$ cat src/rtl/attn_inst_sequencer_pkg.sv
// -----------------------------------------------------------------------------
// attn_pkg
// Shared definitions for the attention instruction sequencer:
//   - bit positions of every field in the 19-bit fullchip instruction word
//   - sequencer state enumeration
//   - SFP sub-cycle encodings (five sub-cycles per pmem row)
//   - inst_fields_t, the unpacked view of an instruction consumed by inst_pack
// -----------------------------------------------------------------------------
package attn_pkg;

   localparam int INST_W       = 19;
   localparam int FA_W         = 4;   // width of qkmem_add / pmem_add fields

   localparam int DIV_B        = 18;
   localparam int ACC_B        = 17;
   localparam int OFIFO_RD_B   = 16;
   localparam int QK_ADD_LSB   = 12;
   localparam int PMEM_ADD_LSB = 8;
   localparam int EXEC_B       = 7;
   localparam int LOAD_B       = 6;
   localparam int QMEM_RD_B    = 5;
   localparam int QMEM_WR_B    = 4;
   localparam int KMEM_RD_B    = 3;
   localparam int KMEM_WR_B    = 2;
   localparam int PMEM_RD_B    = 1;
   localparam int PMEM_WR_B    = 0;

   typedef enum logic [3:0] {
      IDLE,
      LOAD,
      GAP1,
      EXEC,
      GAP2,
      MOVE,
      SFP,
      TAIL,
      DONE
   } state_t;

   localparam logic [2:0] S0 = 3'd0;
   localparam logic [2:0] S1 = 3'd1;
   localparam logic [2:0] S2 = 3'd2;
   localparam logic [2:0] S3 = 3'd3;
   localparam logic [2:0] S4 = 3'd4;

   typedef struct packed {
      logic            div_ready;
      logic            acc_ready;
      logic            ofifo_rd;
      logic [FA_W-1:0] qkmem_add;
      logic [FA_W-1:0] pmem_add;
      logic            execute;
      logic            load;
      logic            qmem_rd;
      logic            qmem_wr;
      logic            kmem_rd;
      logic            kmem_wr;
      logic            pmem_rd;
      logic            pmem_wr;
   } inst_fields_t;

endpackage

$ cat src/rtl/attn_inst_sequencer_if.sv
// -----------------------------------------------------------------------------
// attn_inst_sequencer_if
// Host/control bundle of the sequencer.
//   start      host -> seq   one-cycle start request
//   host_inst  host -> seq   instruction passed through while idle
//   inst       seq  -> chip  registered fullchip instruction word
//   busy       seq  -> host  sequence in progress
//   done       seq  -> host  one-cycle end-of-sequence pulse
//   sum_valid  seq  -> cap   sum_out1/2 valid this cycle
//   out_valid  seq  -> cap   out1/2 valid this cycle
//   row_idx    seq  -> cap   row the valid strobes refer to
// master: host/capture side; slave: the sequencer.
// -----------------------------------------------------------------------------
interface attn_inst_sequencer_if
   import attn_pkg::*;
#(
   parameter int ADDR_W = 4
) ();

   logic              start;
   logic [INST_W-1:0] host_inst;
   logic [INST_W-1:0] inst;
   logic              busy;
   logic              done;
   logic              sum_valid;
   logic              out_valid;
   logic [ADDR_W-1:0] row_idx;

   modport master (
      output start, host_inst,
      input  inst, busy, done, sum_valid, out_valid, row_idx
   );

   modport slave (
      input  start, host_inst,
      output inst, busy, done, sum_valid, out_valid, row_idx
   );

endinterface

$ cat src/rtl/attn_inst_sequencer_inst_pack.sv
// -----------------------------------------------------------------------------
// inst_pack
// Purely combinational: packs the individual instruction fields into the
// 19-bit fullchip instruction word.
//   i_fields  in   field values
//   o_inst    out  packed instruction word
// -----------------------------------------------------------------------------
module inst_pack
   import attn_pkg::*;
(
   input  inst_fields_t      i_fields,
   output logic [INST_W-1:0] o_inst
);

   always_comb begin
      o_inst                            = '0;
      o_inst[DIV_B]                     = i_fields.div_ready;
      o_inst[ACC_B]                     = i_fields.acc_ready;
      o_inst[OFIFO_RD_B]                = i_fields.ofifo_rd;
      o_inst[QK_ADD_LSB +: FA_W]        = i_fields.qkmem_add;
      o_inst[PMEM_ADD_LSB +: FA_W]      = i_fields.pmem_add;
      o_inst[EXEC_B]                    = i_fields.execute;
      o_inst[LOAD_B]                    = i_fields.load;
      o_inst[QMEM_RD_B]                 = i_fields.qmem_rd;
      o_inst[QMEM_WR_B]                 = i_fields.qmem_wr;
      o_inst[KMEM_RD_B]                 = i_fields.kmem_rd;
      o_inst[KMEM_WR_B]                 = i_fields.kmem_wr;
      o_inst[PMEM_RD_B]                 = i_fields.pmem_rd;
      o_inst[PMEM_WR_B]                 = i_fields.pmem_wr;
   end

endmodule

$ cat src/rtl/attn_inst_sequencer.sv
// -----------------------------------------------------------------------------
// attn_inst_sequencer
// Drives the fullchip instruction bus. While idle the host instruction is
// passed through with one cycle of latency; a start pulse runs the complete
// K-load / Q-execute / ofifo->pmem move / SFP accumulate-divide sequence and
// raises sample strobes for the downstream capture logic.
//   clk    in   clock, rising edge
//   reset  in   asynchronous, active-high
//   bus    slave modport of attn_inst_sequencer_if (start, host_inst in;
//          inst, busy, done, sum_valid, out_valid, row_idx out)
// Every output is a register loaded from the decode of the *next* state, so
// the outputs line up with the state the sequencer is in during that cycle.
// -----------------------------------------------------------------------------
module attn_inst_sequencer
   import attn_pkg::*;
#(
   parameter int COL         = 8,
   parameter int TOTAL_CYCLE = 8,
   parameter int GAP_CYCLES  = 10,
   parameter int ADDR_W      = 4
) (
   input  logic                  clk,
   input  logic                  reset,
   attn_inst_sequencer_if.slave  bus
);

   localparam int CNT_W = 16;

   localparam logic [CNT_W-1:0]  LOAD_LAST = CNT_W'(COL + 2);
   localparam logic [CNT_W-1:0]  COL_C     = CNT_W'(COL);
   localparam logic [CNT_W-1:0]  GAP_LAST  = CNT_W'(GAP_CYCLES - 1);
   localparam logic [CNT_W-1:0]  RUN_LAST  = CNT_W'(TOTAL_CYCLE);   // drain cycle index
   localparam logic [CNT_W-1:0]  TAIL_LAST = CNT_W'(1);
   localparam logic [ADDR_W-1:0] ROW_LAST  = ADDR_W'(TOTAL_CYCLE - 1);

   state_t             r_state;
   logic [CNT_W-1:0]   r_cnt;
   logic [ADDR_W-1:0]  r_row;
   logic [2:0]         r_sub;
   logic [INST_W-1:0]  r_inst;
   logic               r_busy;
   logic               r_done;
   logic               r_sum_valid;
   logic               r_out_valid;
   logic [ADDR_W-1:0]  r_row_idx;

   state_t             w_nstate;
   logic [CNT_W-1:0]   w_ncnt;
   logic [ADDR_W-1:0]  w_nrow;
   logic [2:0]         w_nsub;
   inst_fields_t       w_fields;
   logic [INST_W-1:0]  w_packed;
   logic [INST_W-1:0]  w_ninst;
   logic               w_nbusy;
   logic               w_ndone;
   logic               w_nsum_valid;
   logic               w_nout_valid;
   logic [ADDR_W-1:0]  w_nrow_idx;

   // Next-state and phase counters; every phase starts its counter at 0.
   always_comb begin
      w_nstate = r_state;
      w_ncnt   = r_cnt + CNT_W'(1);
      w_nrow   = r_row;
      w_nsub   = r_sub;
      case (r_state)
         IDLE: begin
            w_ncnt = '0;
            if (bus.start) w_nstate = LOAD;
         end
         LOAD: begin
            if (r_cnt == LOAD_LAST) begin
               w_nstate = (GAP_CYCLES > 0) ? GAP1 : EXEC;
               w_ncnt   = '0;
            end
         end
         GAP1: begin
            if (r_cnt == GAP_LAST) begin
               w_nstate = EXEC;
               w_ncnt   = '0;
            end
         end
         EXEC: begin
            if (r_cnt == RUN_LAST) begin
               w_nstate = (GAP_CYCLES > 0) ? GAP2 : MOVE;
               w_ncnt   = '0;
            end
         end
         GAP2: begin
            if (r_cnt == GAP_LAST) begin
               w_nstate = MOVE;
               w_ncnt   = '0;
            end
         end
         MOVE: begin
            if (r_cnt == RUN_LAST) begin
               w_nstate = SFP;
               w_ncnt   = '0;
               w_nrow   = '0;
               w_nsub   = S0;
            end
         end
         SFP: begin
            w_ncnt = '0;
            if (r_sub == S4) begin
               w_nsub = S0;
               if (r_row == ROW_LAST) begin
                  w_nstate = TAIL;
                  w_nrow   = '0;
               end else begin
                  w_nrow = r_row + ADDR_W'(1);
               end
            end else begin
               w_nsub = r_sub + 3'd1;
            end
         end
         TAIL: begin
            if (r_cnt == TAIL_LAST) begin
               w_nstate = DONE;
               w_ncnt   = '0;
            end
         end
         DONE: begin
            w_nstate = IDLE;
            w_ncnt   = '0;
         end
         default: begin
            w_nstate = IDLE;
            w_ncnt   = '0;
         end
      endcase
   end

   // Output decode of the state being entered.
   always_comb begin
      w_fields     = '0;
      w_nbusy      = 1'b0;
      w_ndone      = 1'b0;
      w_nsum_valid = 1'b0;
      w_nout_valid = 1'b0;
      w_nrow_idx   = '0;
      case (w_nstate)
         LOAD: begin
            w_nbusy       = 1'b1;
            w_fields.load = (w_ncnt != LOAD_LAST);
            if ((w_ncnt >= CNT_W'(1)) && (w_ncnt <= COL_C)) begin
               w_fields.kmem_rd   = 1'b1;
               w_fields.qkmem_add = FA_W'(w_ncnt - CNT_W'(1));
            end
         end
         GAP1, GAP2: begin
            w_nbusy = 1'b1;
         end
         EXEC: begin
            w_nbusy = 1'b1;
            if (w_ncnt < RUN_LAST) begin
               w_fields.execute   = 1'b1;
               w_fields.qmem_rd   = 1'b1;
               w_fields.qkmem_add = FA_W'(w_ncnt);
            end
         end
         MOVE: begin
            w_nbusy = 1'b1;
            if (w_ncnt < RUN_LAST) begin
               w_fields.ofifo_rd = 1'b1;
               w_fields.pmem_wr  = 1'b1;
               w_fields.pmem_add = FA_W'(w_ncnt);
            end
         end
         SFP: begin
            w_nbusy            = 1'b1;
            w_fields.pmem_rd   = 1'b1;
            w_fields.pmem_add  = FA_W'(w_nrow);
            w_fields.acc_ready = (w_nsub == S1) || (w_nsub == S2);
            w_fields.div_ready = (w_nsub == S3) || (w_nsub == S4);
            if (w_nsub == S3) begin
               w_nsum_valid = 1'b1;
               w_nrow_idx   = w_nrow;
            end
            // out of the previous row becomes valid as the next row starts
            if ((w_nsub == S0) && (w_nrow != '0)) begin
               w_nout_valid = 1'b1;
               w_nrow_idx   = w_nrow - ADDR_W'(1);
            end
         end
         TAIL: begin
            w_nbusy            = 1'b1;
            w_fields.div_ready = 1'b1;
         end
         DONE: begin
            w_ndone      = 1'b1;
            w_nout_valid = 1'b1;
            w_nrow_idx   = ROW_LAST;
         end
         default: begin
            w_nbusy = 1'b0;
         end
      endcase
   end

   inst_pack u_inst_pack (
      .i_fields (w_fields),
      .o_inst   (w_packed)
   );

   assign w_ninst = (w_nstate == IDLE) ? bus.host_inst : w_packed;

   always_ff @(posedge clk or posedge reset) begin
      if (reset) begin
         r_state     <= IDLE;
         r_cnt       <= '0;
         r_row       <= '0;
         r_sub       <= S0;
         r_inst      <= '0;
         r_busy      <= 1'b0;
         r_done      <= 1'b0;
         r_sum_valid <= 1'b0;
         r_out_valid <= 1'b0;
         r_row_idx   <= '0;
      end else begin
         r_state     <= w_nstate;
         r_cnt       <= w_ncnt;
         r_row       <= w_nrow;
         r_sub       <= w_nsub;
         r_inst      <= w_ninst;
         r_busy      <= w_nbusy;
         r_done      <= w_ndone;
         r_sum_valid <= w_nsum_valid;
         r_out_valid <= w_nout_valid;
         r_row_idx   <= w_nrow_idx;
      end
   end

   assign bus.inst      = r_inst;
   assign bus.busy      = r_busy;
   assign bus.done      = r_done;
   assign bus.sum_valid = r_sum_valid;
   assign bus.out_valid = r_out_valid;
   assign bus.row_idx   = r_row_idx;

endmodule
$ cat src/flat_wrapper.sv
// flat-port wrapper written by rule: the top's interface ports become plain ports
module attn_inst_sequencer_flat import attn_pkg::*;
#(
   parameter int COL         = 8,
   parameter int TOTAL_CYCLE = 8,
   parameter int GAP_CYCLES  = 10,
   parameter int ADDR_W      = 4
)
  (clk, reset, bus_start, bus_host_inst, bus_inst, bus_busy, bus_done, bus_sum_valid, bus_out_valid, bus_row_idx);
  attn_inst_sequencer_if #(.ADDR_W(ADDR_W)) bus_i ();
  input  logic clk;
  input  logic reset;
  input wire logic [$bits(bus_i.start)-1:0] bus_start;
  input wire logic [$bits(bus_i.host_inst)-1:0] bus_host_inst;
  output wire logic [$bits(bus_i.inst)-1:0] bus_inst;
  output wire logic [$bits(bus_i.busy)-1:0] bus_busy;
  output wire logic [$bits(bus_i.done)-1:0] bus_done;
  output wire logic [$bits(bus_i.sum_valid)-1:0] bus_sum_valid;
  output wire logic [$bits(bus_i.out_valid)-1:0] bus_out_valid;
  output wire logic [$bits(bus_i.row_idx)-1:0] bus_row_idx;
  assign bus_i.start = bus_start;
  assign bus_i.host_inst = bus_host_inst;
  assign bus_inst = bus_i.inst;
  assign bus_busy = bus_i.busy;
  assign bus_done = bus_i.done;
  assign bus_sum_valid = bus_i.sum_valid;
  assign bus_out_valid = bus_i.out_valid;
  assign bus_row_idx = bus_i.row_idx;
  attn_inst_sequencer #(.COL(COL), .TOTAL_CYCLE(TOTAL_CYCLE), .GAP_CYCLES(GAP_CYCLES), .ADDR_W(ADDR_W)) u_core (.clk(clk), .reset(reset), .bus(bus_i));
endmodule
$ cat config.mk
export PLATFORM = ihp-sg13g2
export DESIGN_NAME = attn_inst_sequencer_flat
export DESIGN_NICKNAME = d
export VERILOG_FILES = /design/src/rtl/attn_inst_sequencer_pkg.sv /design/src/rtl/attn_inst_sequencer_if.sv /design/src/rtl/attn_inst_sequencer_inst_pack.sv /design/src/rtl/attn_inst_sequencer.sv /design/src/flat_wrapper.sv
export SDC_FILE = /design/constraint.sdc
export NUM_CORES = 1
export LEC_CHECK = 0
export ABC_CLOCK_PERIOD_IN_PS = 2100
export BUFFER_PORTS_ARGS = -buffer_cell sg13g2_buf_4
export CORE_AREA = 25 25 123 126
export CTS_CLUSTER_SIZE = 6
export DETAILED_ROUTE_END_ITERATION = 12
export DIE_AREA = 0 0 148 151
export HOLD_SLACK_MARGIN = 0.15
export PLACE_DENSITY = 0.91
export SLEW_MARGIN = 20
export SYNTH_ARGS = -nofsm -noshare
export SYNTH_HDL_FRONTEND = slang
export SYNTH_SLANG_ARGS = --single-unit
$ cat constraint.sdc
create_clock -name clk -period 2.1 [get_ports clk]
set_input_delay 0.42 -clock clk [delete_from_list [all_inputs] [get_ports clk]]
set_output_delay 0.42 -clock clk [all_outputs]
set_load 0.01 [all_outputs]
### Word-level counts from Yosys, hierarchy flattened

Cells that the tools add are included.

* bits in registers: 54
* word-level logic and storage cells: 100

* add/subtract/negate cells: 5
* magnitude comparators: 3
* equal/unequal tests: 26
* multiplexer cells: 45
* reductions and logical operators: 11

Operators with widths (count)
* $mux W16: 4
* $mux W4: 16
* $pmux W16 S4: 1
* $eq A16 B4 Y1 const B: 3
* $eq A4 B3 Y1 const B: 9
* $pmux W4 S2: 4
* $pmux W4 S8: 1
* $mux W19: 1
* $add A16 B1 Y16 const B: 1
* $eq A16 B1 Y1 const B: 1
* $eq A4 B2 Y1 const B: 4
* $ge A16 B1 Y1 const B: 1
* $le A16 B4 Y1 const B: 1
* $lt A16 B4 Y1 const B: 1
* $ne A16 B4 Y1 const B: 1
* $mux W1: 13
* $eq A4 B1 Y1 const B: 2
* $logic_not A4 Y1: 2
* $sub A4 B1 Y4 const B: 2
* $reduce_or A7 Y1: 1
* $eq A3 B2 Y1 const B: 2
* $eq A3 B3 Y1 const B: 2
* $mux W3: 2
* $pmux W3 S2: 1
* 10 further kinds: 14

### Longest topological paths before layout

Gate-level depths: netlist of run 1.

* depth after elaboration: 8
* depth in mapped cells: 11

### Modules after synthesis

A second synthesis of run 1 with hierarchy kept.

* cells, all modules: 363
* area, all modules: 5775.1 um^2

Modules (own cells, without submodules)
* attn_inst_sequencer: instances 1, cells each 344, area an instance 5637.2 um^2, seq. area each 2596.4 um^2
* inst_pack: instances 1, cells each 19, area an instance 137.9 um^2, seq. area each 0.0 um^2

### Least setup slack after synthesis of run 1

OpenSTA, ideal clock, no wires.

* path kind: register to register
* from: register u_core.r_cnt[12]
* to: register u_core.r_inst[3], in the netlist u_core.bus.inst[3]
* setup time: 0.116 ns
* arrival: 1.476 ns
* required time: 1.984 ns
* path slack: 0.508 ns
* stages on the path, launching flop included: 10
* path buffers: 2
* path through: dfrbpq_1 > nor4_2 > nand4_1 > buf_4 > or2_1 > a221oi_1 > nand3b_1 > nor2_2 > buf_8 > a21o_1

* longest elaborated chain between the ends: 8
* elaborated cells between the ends (all ways): 25

RTL lines
* start, declared: RTL line attn_inst_sequencer.sv:37 `logic [CNT_W-1:0] r_cnt;`
* start signal, assigned: RTL line attn_inst_sequencer.sv:222 `r_cnt <= w_ncnt;`
* $add A16 B1 Y16 (tied with other cells): RTL line attn_inst_sequencer.sv:63 `w_ncnt = r_cnt + CNT_W'(1);`
* $mux W16, on equally long branches
* $pmux W16 S4: RTL line attn_inst_sequencer.sv:66 `case (r_state)`
* $ge A16 B1 Y1 / $le A16 B4 Y1 (equally long branches): RTL line attn_inst_sequencer.sv:146 `if ((w_ncnt >= CNT_W'(1)) && (w_ncnt <= COL_C)) begin`
* $logic_and A1 B1 Y1: RTL line attn_inst_sequencer.sv:146
* $mux W1: RTL line attn_inst_sequencer.sv:146
* $mux W1: RTL line attn_inst_sequencer.sv:142 `case (w_nstate)`
* $mux W19 (*): RTL line attn_inst_sequencer.sv:206 `assign w_ninst = (w_nstate == IDLE) ? bus.host_inst : w_packed;`
* net u_core.w_ninst[3]: RTL line attn_inst_sequencer.sv:53 `logic [INST_W-1:0] w_ninst;`
* end signal, assigned: RTL line attn_inst_sequencer.sv:225 `r_inst <= w_ninst;`
* end, declared: RTL line attn_inst_sequencer.sv:40 `logic [INST_W-1:0] r_inst;`

The timed path passes the listed nets; every way through them passes the cells marked *.

### Final worst setup path of run 1

* from: register u_core.r_cnt[7]
* to: register u_core.r_inst[12], in the netlist u_core.bus.inst[12]

* longest elaborated chain between the ends: 8
* elaborated cells between the ends (all ways): 29

RTL lines (RTL line)
* $add A16 B1 Y16 (tied with other cells): attn_inst_sequencer.sv:63
* $mux W16, on equally long branches
* $pmux W16 S4: attn_inst_sequencer.sv:66
* $ge A16 B1 Y1 / $le A16 B4 Y1 (equally long branches): attn_inst_sequencer.sv:146
* $logic_and A1 B1 Y1: attn_inst_sequencer.sv:146
* $mux W4: attn_inst_sequencer.sv:146
* $pmux W4 S2: attn_inst_sequencer.sv:142
* $mux W19 (*): attn_inst_sequencer.sv:206
* net u_core.w_ninst[12]: attn_inst_sequencer.sv:53

Marked as above.

==> results of run 1 <==
[path summary, 6_finish.rpt]
| check | start | slack (ps) | cells past startpoint | endpoint |
|---|---|---|---|---|
| setup reg to reg | u_core.r_cnt[7] | 210 | 9 | u_core.bus.inst[12] |
| setup / recovery | u_core.r_cnt[7] | 210 | 9 | u_core.bus.inst[12] |
| hold reg to reg | u_core.r_sub[0] | 340 | 2 | u_core.r_sub[1] |
| max in group asynchronous | reset | 1040 | 4 | u_core.r_cnt[4] |
| hold / removal | bus_host_inst[15] | 330 | 2 | u_core.bus.inst[15] |
| min in group asynchronous | reset | 540 | 2 | u_core.bus.row_idx[3] |
[per-stage QoR]
stage / utilization [%] / setup WS (ps)
final: 64.7 / 206
after global routing: 64.7 / 9.69
after CTS: 64.7 / 230
after detailed placement: 63.2 / 242
after global placement: 63.2 / 302
after floorplan: - / 508
[synthesized netlist by cell type, types with 8 or more instances]
| cell type | instances |
|---|---|
| buf_1 | 8 |
| dfrbpq_1 | 53 |
| a21oi_1 | 16 |
| nand3_1 | 12 |
| nor3_1 | 15 |
| a22oi_1 | 9 |
| nand4_1 | 9 |
| nor2_1 | 36 |
| inv_1 | 17 |
| xnor2_1 | 10 |
| xor2_1 | 10 |
| and2_1 | 9 |
| o21ai_1 | 18 |
| nor4_1 | 10 |
| nand2b_1 | 12 |
| nand2_1 | 36 |
| a21o_1 | 10 |
[registers in the layout, summed over array words and instances, names as in the netlist]
signal and count:
u_core.bus.busy 1, u_core.bus.done 1, u_core.bus.inst 19, u_core.bus.out_valid 1
u_core.bus.row_idx 4, u_core.bus.sum_valid 1, u_core.r_cnt 16, u_core.r_row 4
u_core.r_state 3, u_core.r_sub 3
[critical path, stage by stage (launching register included)]
cell and delay [ps]:
dfrbpq_1 250, nor2_1 210, nand4_1 210, or3_1 200, a221oi_1 220, nand3b_1 160, nor2_2 170, buf_1 190
a22oi_1 120, nand2b_1 50
[kinds of logic after synthesis]
group	Yosys count
xor+xnor	20
mux	2
simple gates	169
buf+inv	28
flops	53
compound gates	59
[cell type report]
type,count,area [sq um],area share (%)
Sequential cell,53,2600,41.9
Multi-Input combinational cell,250,2490,40.2
Timing Repair Buffer,72,871,14.0
Clock buffer,9,131,2.11
Inverter,17,92.5,1.49
Clock inverter,3,16.3,0.263
[routing by layer]
layer   global-route usage (%)  routed length, um  vias to the layer above
Metal1                       -                  -                     1341
Metal2                    17.8               5160                     1220
Metal3                    9.69               4650                      121
Metal4                   0.297                669                        0
Metal5                       0                  0                        -
[where the power goes]
group	switching (mW)	total, mW	internal [mW]
Clock	0.206	0.369	0.162
Combinational	0.0173	0.0384	0.0210
Sequential	0	1.35	1.35
Total	0.224	1.76	1.53
==> impl_metrics.json, run 1 <==
{
  "status": "completed",
  "layout.nets": 425,
  "synth.net_count": 353,
  "ys_top_cells_by_area": "dfrbpq_1, nand2_1, nor2_1, o21ai_1, a21oi_1",
  "synth_cell_types": 32,
  "netlist_instances": 331,
  "fmax_ghz": 0.528,
  "power_mw": 1.76,
  "drv_slew": 0,
  "clock_sinks": 53,
  "synthSimpleGateAreaFrac_pct": 29.2,
  "diodes": 0,
  "grtUsageTotal_pct": 6.66,
  "worst_slew_pin_slew_ps": 357,
  "yosys_register_bits": 53,
  "drtIter0Drc": 287,
  "grt_max_degree": 9,
  "grt_pass1_wl_um": 16800,
  "cts_tree": "built",
  "drv_fanout": 0,
  "synth_xor_area_share_pct": 5.49,
  "max-cap-violations": 0,
  "io_buffers": 48,
  "die_x_um": 148,
  "synth.mux.area_fraction_pct": 0.686,
  "p_leak_nw": 248,
  "peakVddDrop_mv": 2.03,
  "synth_comb_area_leader": "simple AND/OR/NAND/NOR gates",
  "place_inst": 392,
  "fillCellCount": 480,
  "grt_remaining_overflow": 0,
  "tns_ps": 0,
  "finalHoldViolCount": 0,
  "gp_congestion": 0.550,
  "rsz0062_at_grt": "no",
  "core_sq_mm": 0.00958,
  "placed_cell_area_sq_mm": 0.00605,
  "crit_type": "flip-flop to flip-flop",
  "powerDensity_mw_per_mm2": 283,
  "clock_latency_ps": 240,
  "rows": 26,
  "crit_arrival_ps": 2010,
  "ys_dominant_reg_cell": "dfrbpq_1",
  "drive_gt1_share_pct": 15.3,
  "drt_pre_antenna_iters": 4,
  "wirelength_um": 10500,
  "start_util_pct": 55.2,
  "cts_buffers": 9,
  "cts.clk_slew.worst_paths_ps": 50,
  "yosysSeqAreaShare_pct": 49.1,
  "synthToLayoutAreaGrowth_pct": 17.3,
  "design.die.area_sq_mm": 0.0223,
  "holdBufCountCts": 0,
  "drc_errors": 0,
  "skew_ps": 4.70,
  "tap_cells": 0,
  "mostFrequentLayoutCells": "buf_4, dfrbpq_1, nor2_1, nand2_1, buf_1",
  "final_common_cell": "buf_4",
  "synth_compound_area_share_pct": 11.7,
  "postRouteAntennaNets": 0,
  "holdWs_ps": 332,
  "vias_per_cell": 6.64,
  "relSlewSlack_pct": 85.8,
  "cts_max_path_buffers": 2,
  "fin_area_sq_mm": 0.00620,
  "min_period_over_period_pct": 90.2,
  "min_path_type": "input pin to flip-flop",
  "required_ps": 2220,
  "syn_area_per_cell_sq_um": 16.0,
  "post_cts_resized": 0,
  "cp_max_fo": 8,
  "cp-end-kind": "flip-flop",
  "dp_hpwl_um": 8340,
  "io_pins": 49,
  "stdcell_count": 404,
  "post-route-min-period_ps": 1890,
  "yosysWarnings": 1,
  "setup_viol": 0,
  "grt_antenna_before_repair": 0,
  "synth_top_cell_area_share_pct": 49.1,
  "die_h_um": 151,
  "root_buffer": "buf_4",
  "synth_top_area_cell": "dfrbpq_1",
  "start_kind": "flip-flop",
  "netlist_area_sq_mm": 0.00529,
  "vias": 2682,
  "grt_pass1_vias": 2621,
  "post-cts-setup-buffers": 0,
  "wl_per_cell_um": 25.9,
  "cts-htree-levels": 3
}
(Power assumes the default switching activity.)
==> inputs of run 2 (changes only) <==
--- a/config.mk
+++ b/config.mk
@@ -5,14 +5,15 @@
 export SDC_FILE = /design/constraint.sdc
 export NUM_CORES = 1
 export LEC_CHECK = 0
-export ABC_CLOCK_PERIOD_IN_PS = 2100
+export ABC_CLOCK_PERIOD_IN_PS = 2400
 export BUFFER_PORTS_ARGS = -buffer_cell sg13g2_buf_4
-export CORE_AREA = 25 25 123 126
+export CORE_AREA = 25 25 120 123
 export CTS_CLUSTER_SIZE = 6
 export DETAILED_ROUTE_END_ITERATION = 12
-export DIE_AREA = 0 0 148 151
+export DIE_AREA = 0 0 145 148
 export HOLD_SLACK_MARGIN = 0.15
-export PLACE_DENSITY = 0.91
+export PLACE_DENSITY = 0.95
+export REMOVE_ABC_BUFFERS = 1
 export SLEW_MARGIN = 20
 export SYNTH_ARGS = -nofsm -noshare
 export SYNTH_HDL_FRONTEND = slang
==> constraint.sdc (replaced) <==
create_clock -name clk -period 2.4 [get_ports clk]
set_input_delay 0.48 -clock clk [delete_from_list [all_inputs] [get_ports clk]]
set_output_delay 0.48 -clock clk [all_outputs]
set_load 0.01 [all_outputs]
==> impl_metrics.json, run 2 (synthesis results as in run 1) <==
{
  "gp_congestion": 0.523,
  "holdWs_ps": 337,
  "r2r_end": "u_core.bus.inst[13]",
  "root_buffer": "buf_4",
  "fmax_ghz": 0.496,
  "cts_max_path_buffers": 2,
  "holdBufCountCts": 0,
  "vias": 2670,
  "drive_gt1_share_pct": 16.0,
  "cp_max_fo": 8,
  "crit_arrival_ps": 2110,
  "skew_ps": 7.82,
  "drv_fanout": 0,
  "grt_pass1_wl_um": 16800,
  "grt_use_metal4_pct": 0,
  "worstReg2RegStart": "u_core.r_cnt[11]",
  "reg2reg_slack_ps": 380,
  "cp_num_buf_inv": 1,
  "setup_viol": 0,
  "min_path_type": "flip-flop to flip-flop",
  "drv_slew": 0,
  "grt_remaining_overflow": 0,
  "wl_per_cell_um": 25.9,
  "largest_reg_flops": 19,
  "tns_ps": 0,
  "worst_slew_pin_slew_ps": 329,
  "wirelength_um": 10300,
  "status": "completed",
  "multi_input_area_sq_mm": 0.00249,
  "grt_antenna_before_repair": 0,
  "grt_busiest_layer": "Metal2",
  "start_util_pct": 59.2,
  "core_sq_mm": 0.00894,
  "r2r_cells": 9,
  "critPathTopFamily": "simple AND/OR/NAND/NOR gates",
  "die_h_um": 148,
  "cp_slowest_stage_delay_ps": 280,
  "fillCellCount": 390,
  "clock_sinks": 53,
  "vias_per_cell": 6.68,
  "powerDensity_mw_per_mm2": 248,
  "setup_ws_ps": 384,
  "required_ps": 2490,
  "tap_cells": 0,
  "critPathSlowestCell": "a221oi_1",
  "post_cts_resized": 0,
  "drc_errors": 0,
  "dp_hpwl_um": 8460,
  "ff_latch_area_sq_mm": 0.00260,
  "post-cts-setup-buffers": 0,
  "metal2_usage_pct": 18.8,
  "cp-end-kind": "flip-flop",
  "drt_pre_antenna_iters": 4,
  "crit_start": "u_core.r_cnt[11]",
  "peakVddDrop_mv": 1.55,
  "grt_pass1_vias": 2653,
  "worst-path-stages": 9,
  "post-route-min-period_ps": 2020,
  "die_x_um": 145,
  "diodes": 0,
  "max-cap-violations": 0,
  "dpl_worst_slack_ps": 458,
  "start_kind": "flip-flop",
  "synthToLayoutAreaGrowth_pct": 16.8,
  "mostFrequentLayoutCells": "buf_4, dfrbpq_1, nor2_1, nand2_1, inv_1",
  "p_leak_nw": 217,
  "cts_buffers": 9,
  "grtUsageTotal_pct": 6.77,
  "finalHoldViolCount": 0,
  "crit_type": "flip-flop to flip-flop",
  "worstPathCellList": "nor4_2, nand4_1, or2_1, a221oi_1, nand3b_1, nor2_2, buf_1, a22oi_1, o21ai_1",
  "io_buffers": 48,
  "grt_max_degree": 9,
  "cts-htree-levels": 3,
  "relSlewSlack_pct": 86.9,
  "io_pins": 49,
  "design.die.area_sq_mm": 0.0215,
  "rows": 25,
  "critical_path.endpoint": "u_core.bus.inst[13]",
  "clock_latency_ps": 230,
  "postRouteAntennaNets": 0,
  "cts.clk_slew.worst_paths_ps": 50,
  "layout.nets": 421,
  "metal3_usage_pct": 9.49,
  "cts_tree": "built",
  "min_period_over_period_pct": 84.0,
  "drtIter0Drc": 336,
  "rsz0062_at_grt": "no",
  "final_common_cell": "buf_4"
}
==> run 2: cell types whose count changed in the layout (fill, tap and decap cells not counted) <==
cell	change
buf_1	-6
buf_2	+2
==> run 2: layout make-up <==
cell class / count / share of cell area [%]
Clock buffer: 9 / 2.12
Clock inverter: 3 / 0.264
Inverter: 17 / 1.50
Multi-Input combinational cell: 250 / 40.4
Sequential cell: 53 / 42.1
Timing Repair Buffer: 68 / 13.7
==> run 2: power breakdown <==
part / total [mW] / internal (mW) / switching [mW]
clock: 0.320 / 0.142 / 0.178
combinational: 0.0333 / 0.0183 / 0.0150
sequential: 1.18 / 1.18 / 0
total: 1.53 / 1.34 / 0.193
==> run 2: per-stage QoR <==
stage	util (%)	power, mW	instance area (sq um)	std cells
final	69.1	1.53	6170	400
after global routing	69.1	1.58	6170	400
after CTS	69.1	1.54	6170	400
after detailed placement	67.5	1.23	6030	388
after global placement	67.5	1.23	6030	388
after floorplan	-	1.21	5180	320
==> run 2: worst register-to-register path, stage by stage (launching register included) <==
cell,delay (ps)
dfrbpq_1,240
nor4_2,190
nand4_1,250
or2_1,200
a221oi_1,280
nand3b_1,200
nor2_2,140
buf_1,200
a22oi_1,120
o21ai_1,50
==> run 2: per-layer routing <==
metal / wire length (um) / vias up
Metal5: 0 / -
Metal4: 647 / 0
Metal3: 4210 / 137
Metal2: 5490 / 1195
Metal1: - / 1338
==> run 2: worst min path at each step <==
stage	depth (start not counted)	from	endpoint	slack (ps)
floorplan	2	u_core.r_row[3]	u_core.r_row[3]	290
global placement	2	u_core.r_row[3]	u_core.r_row[3]	310
detailed placement	2	u_core.r_row[3]	u_core.r_row[3]	320
CTS	2	u_core.r_row[3]	u_core.r_row[3]	330
global route	2	u_core.r_row[3]	u_core.r_row[3]	350
finish	2	u_core.r_row[3]	u_core.r_row[3]	340
==> inputs of run 3 (changes only) <==
--- a/config.mk
+++ b/config.mk
@@ -5,14 +5,14 @@
 export SDC_FILE = /design/constraint.sdc
 export NUM_CORES = 1
 export LEC_CHECK = 0
-export ABC_CLOCK_PERIOD_IN_PS = 2400
+export ABC_CLOCK_PERIOD_IN_PS = 1860
 export BUFFER_PORTS_ARGS = -buffer_cell sg13g2_buf_4
-export CORE_AREA = 25 25 120 123
+export CORE_AREA = 25 25 123 126
 export CTS_CLUSTER_SIZE = 6
 export DETAILED_ROUTE_END_ITERATION = 12
-export DIE_AREA = 0 0 145 148
+export DIE_AREA = 0 0 148 151
 export HOLD_SLACK_MARGIN = 0.15
-export PLACE_DENSITY = 0.95
+export PLACE_DENSITY = 0.91
 export REMOVE_ABC_BUFFERS = 1
 export SLEW_MARGIN = 20
 export SYNTH_ARGS = -nofsm -noshare
==> constraint.sdc (replaced) <==
create_clock -name clk -period 1.86 [get_ports clk]
set_input_delay 0.372 -clock clk [delete_from_list [all_inputs] [get_ports clk]]
set_output_delay 0.372 -clock clk [all_outputs]
set_load 0.01 [all_outputs]
==> impl_metrics.json, run 3 (synthesis results as in run 1) <==
{
  "drt_pre_antenna_iters": 4,
  "min_path_type": "input pin to flip-flop",
  "cts.clk_slew.worst_paths_ps": 50,
  "cts-htree-levels": 3,
  "vias_per_cell": 6.66,
  "mostFrequentLayoutCells": "buf_4, dfrbpq_1, nand2_1, buf_1, nor2_1",
  "drv_slew": 0,
  "drc_errors": 0,
  "pwr-share-comb_pct": 2.2,
  "io_pins": 49,
  "finalHoldViolCount": 0,
  "wirelength_um": 10900,
  "crit_type": "flip-flop to flip-flop",
  "largest_reg_flops": 19,
  "swShare_pct": 13.0,
  "drv_fanout": 0,
  "start_util_pct": 55.2,
  "core_sq_mm": 0.00958,
  "vias": 2824,
  "wl_metal4_um": 913,
  "tap_cells": 0,
  "max-cap-violations": 0,
  "post-route-min-period_ps": 1800,
  "cts_tree": "built",
  "crit_arrival_ps": 1910,
  "postRouteAntennaNets": 0,
  "skew_ps": 5.08,
  "design.die.area_sq_mm": 0.0223,
  "die_h_um": 151,
  "top_layer": "Metal5",
  "fillCellCount": 465,
  "grt_pass1_wl_um": 16900,
  "clock_latency_ps": 240,
  "drtIter0Drc": 290,
  "clkPwrFrac_pct": 21.2,
  "grt_max_degree": 9,
  "die_x_um": 148,
  "p_seq_share_pct": 76.6,
  "peakVddDrop_mv": 2.97,
  "cts_max_path_buffers": 2,
  "setup_viol": 0,
  "gp_congestion": 0.543,
  "start_kind": "flip-flop",
  "grt_remaining_overflow": 0,
  "worst_slew_pin_slew_ps": 335,
  "cp_max_fo": 7,
  "p_leak_nw": 241,
  "grt_antenna_before_repair": 0,
  "status": "completed",
  "dp_hpwl_um": 8340,
  "clock_sinks": 53,
  "grtUsageTotal_pct": 6.72,
  "min_period_over_period_pct": 96.8,
  "final_common_cell": "buf_4",
  "powerDensity_mw_per_mm2": 312,
  "rows": 26,
  "internal_power_mw": 1.73,
  "relSlewSlack_pct": 86.6,
  "cts_buffers": 9,
  "fin_util_pct": 66.6,
  "switching_power_mw": 0.258,
  "grt_pass1_vias": 2606,
  "drive_gt1_share_pct": 17.7,
  "cp-end-kind": "flip-flop",
  "synthToLayoutAreaGrowth_pct": 20.7,
  "diodes": 0,
  "fmax_ghz": 0.556,
  "wl_per_cell_um": 25.7,
  "metal3_length_um": 4450,
  "io_buffers": 48,
  "metal2_length_um": 5540,
  "layout.nets": 445,
  "root_buffer": "buf_4",
  "required_ps": 1970,
  "power_mw": 1.99
}
run 3: cell types whose count changed in the layout (fill, tap and decap cells not counted), sizes merged:
cell | previous run | this run
buf | 77 | 101
run 3: power by group through the flow:
stage / Clock [mW] / Combinational (mW) / Sequential, mW
after CTS: 0.432 / 0.0448 / 1.52
after global routing: 0.480 / 0.0478 / 1.52
after detailed placement: 0 / 0.0445 / 1.54
after floorplan: 0 / 0.0111 / 1.55
final: 0.421 / 0.0441 / 1.52
after global placement: 0 / 0.0433 / 1.54
run 3: worst paths after layout:
path	from	to	slack, ps	cells after the start
setup / recovery	u_core.r_cnt[12]	u_core.bus.inst[12]	60	11
hold / removal	bus_host_inst[15]	u_core.bus.inst[15]	280	2
setup reg to reg	u_core.r_cnt[12]	u_core.bus.inst[12]	60	11
hold reg to reg	u_core.r_sub[0]	u_core.r_sub[0]	340	2
max in group asynchronous	reset	u_core.r_cnt[1]	1010	4
min in group asynchronous	reset	u_core.bus.inst[18]	490	2
run 3: worst max-delay path, cell delays in order (launching register included):
cell and delay (ps):
dfrbpq_1 230, nor4_2 210, nand4_1 140, buf_2 120, buf_2 110, buf_1 90, nor4_1 170, nor3_1 90
a21oi_1 160, a21oi_1 100, nor4_1 140, nand2b_1 110
run 3: per-stage QoR:
step,setup slack [ps],hold slack (ps),area (sq um),std cells,setup TNS [ps]
4_1_cts,32.6,274,6260,411,0
2_1_floorplan,50.3,287,5180,320,0
6_report,59.9,282,6380,424,0
3_3_place_gp,86.1,310,6110,399,0
3_5_place_dp,46.2,325,6110,399,0
5_1_grt,-50.5,253,6380,424,-261
run 3: what timing repair did:
item                       CTS  global route
setup endpoints to repair    0            23
setup buffers                0            13
hold buffers                 0             0
gates resized for setup      0             7
run 3: metal layers:
layer | GRT usage [%] | vias to the layer above
Metal5 | 0 | -
Metal4 | 0.275 | 4
Metal3 | 9.40 | 152
Metal2 | 18.4 | 1278
Metal1 | - | 1390
run 3: layout make-up:
| class | instances | area, sq um | share of cell area (%) |
|---|---|---|---|
| sequential | 53 | 2600 | 40.7 |
| clock buffer | 9 | 131 | 2.05 |
| timing repair buffer | 92 | 1040 | 16.3 |
| multi-input combinational | 250 | 2500 | 39.2 |
| clock inverter | 3 | 16.3 | 0.256 |
| inverter | 17 | 92.5 | 1.45 |
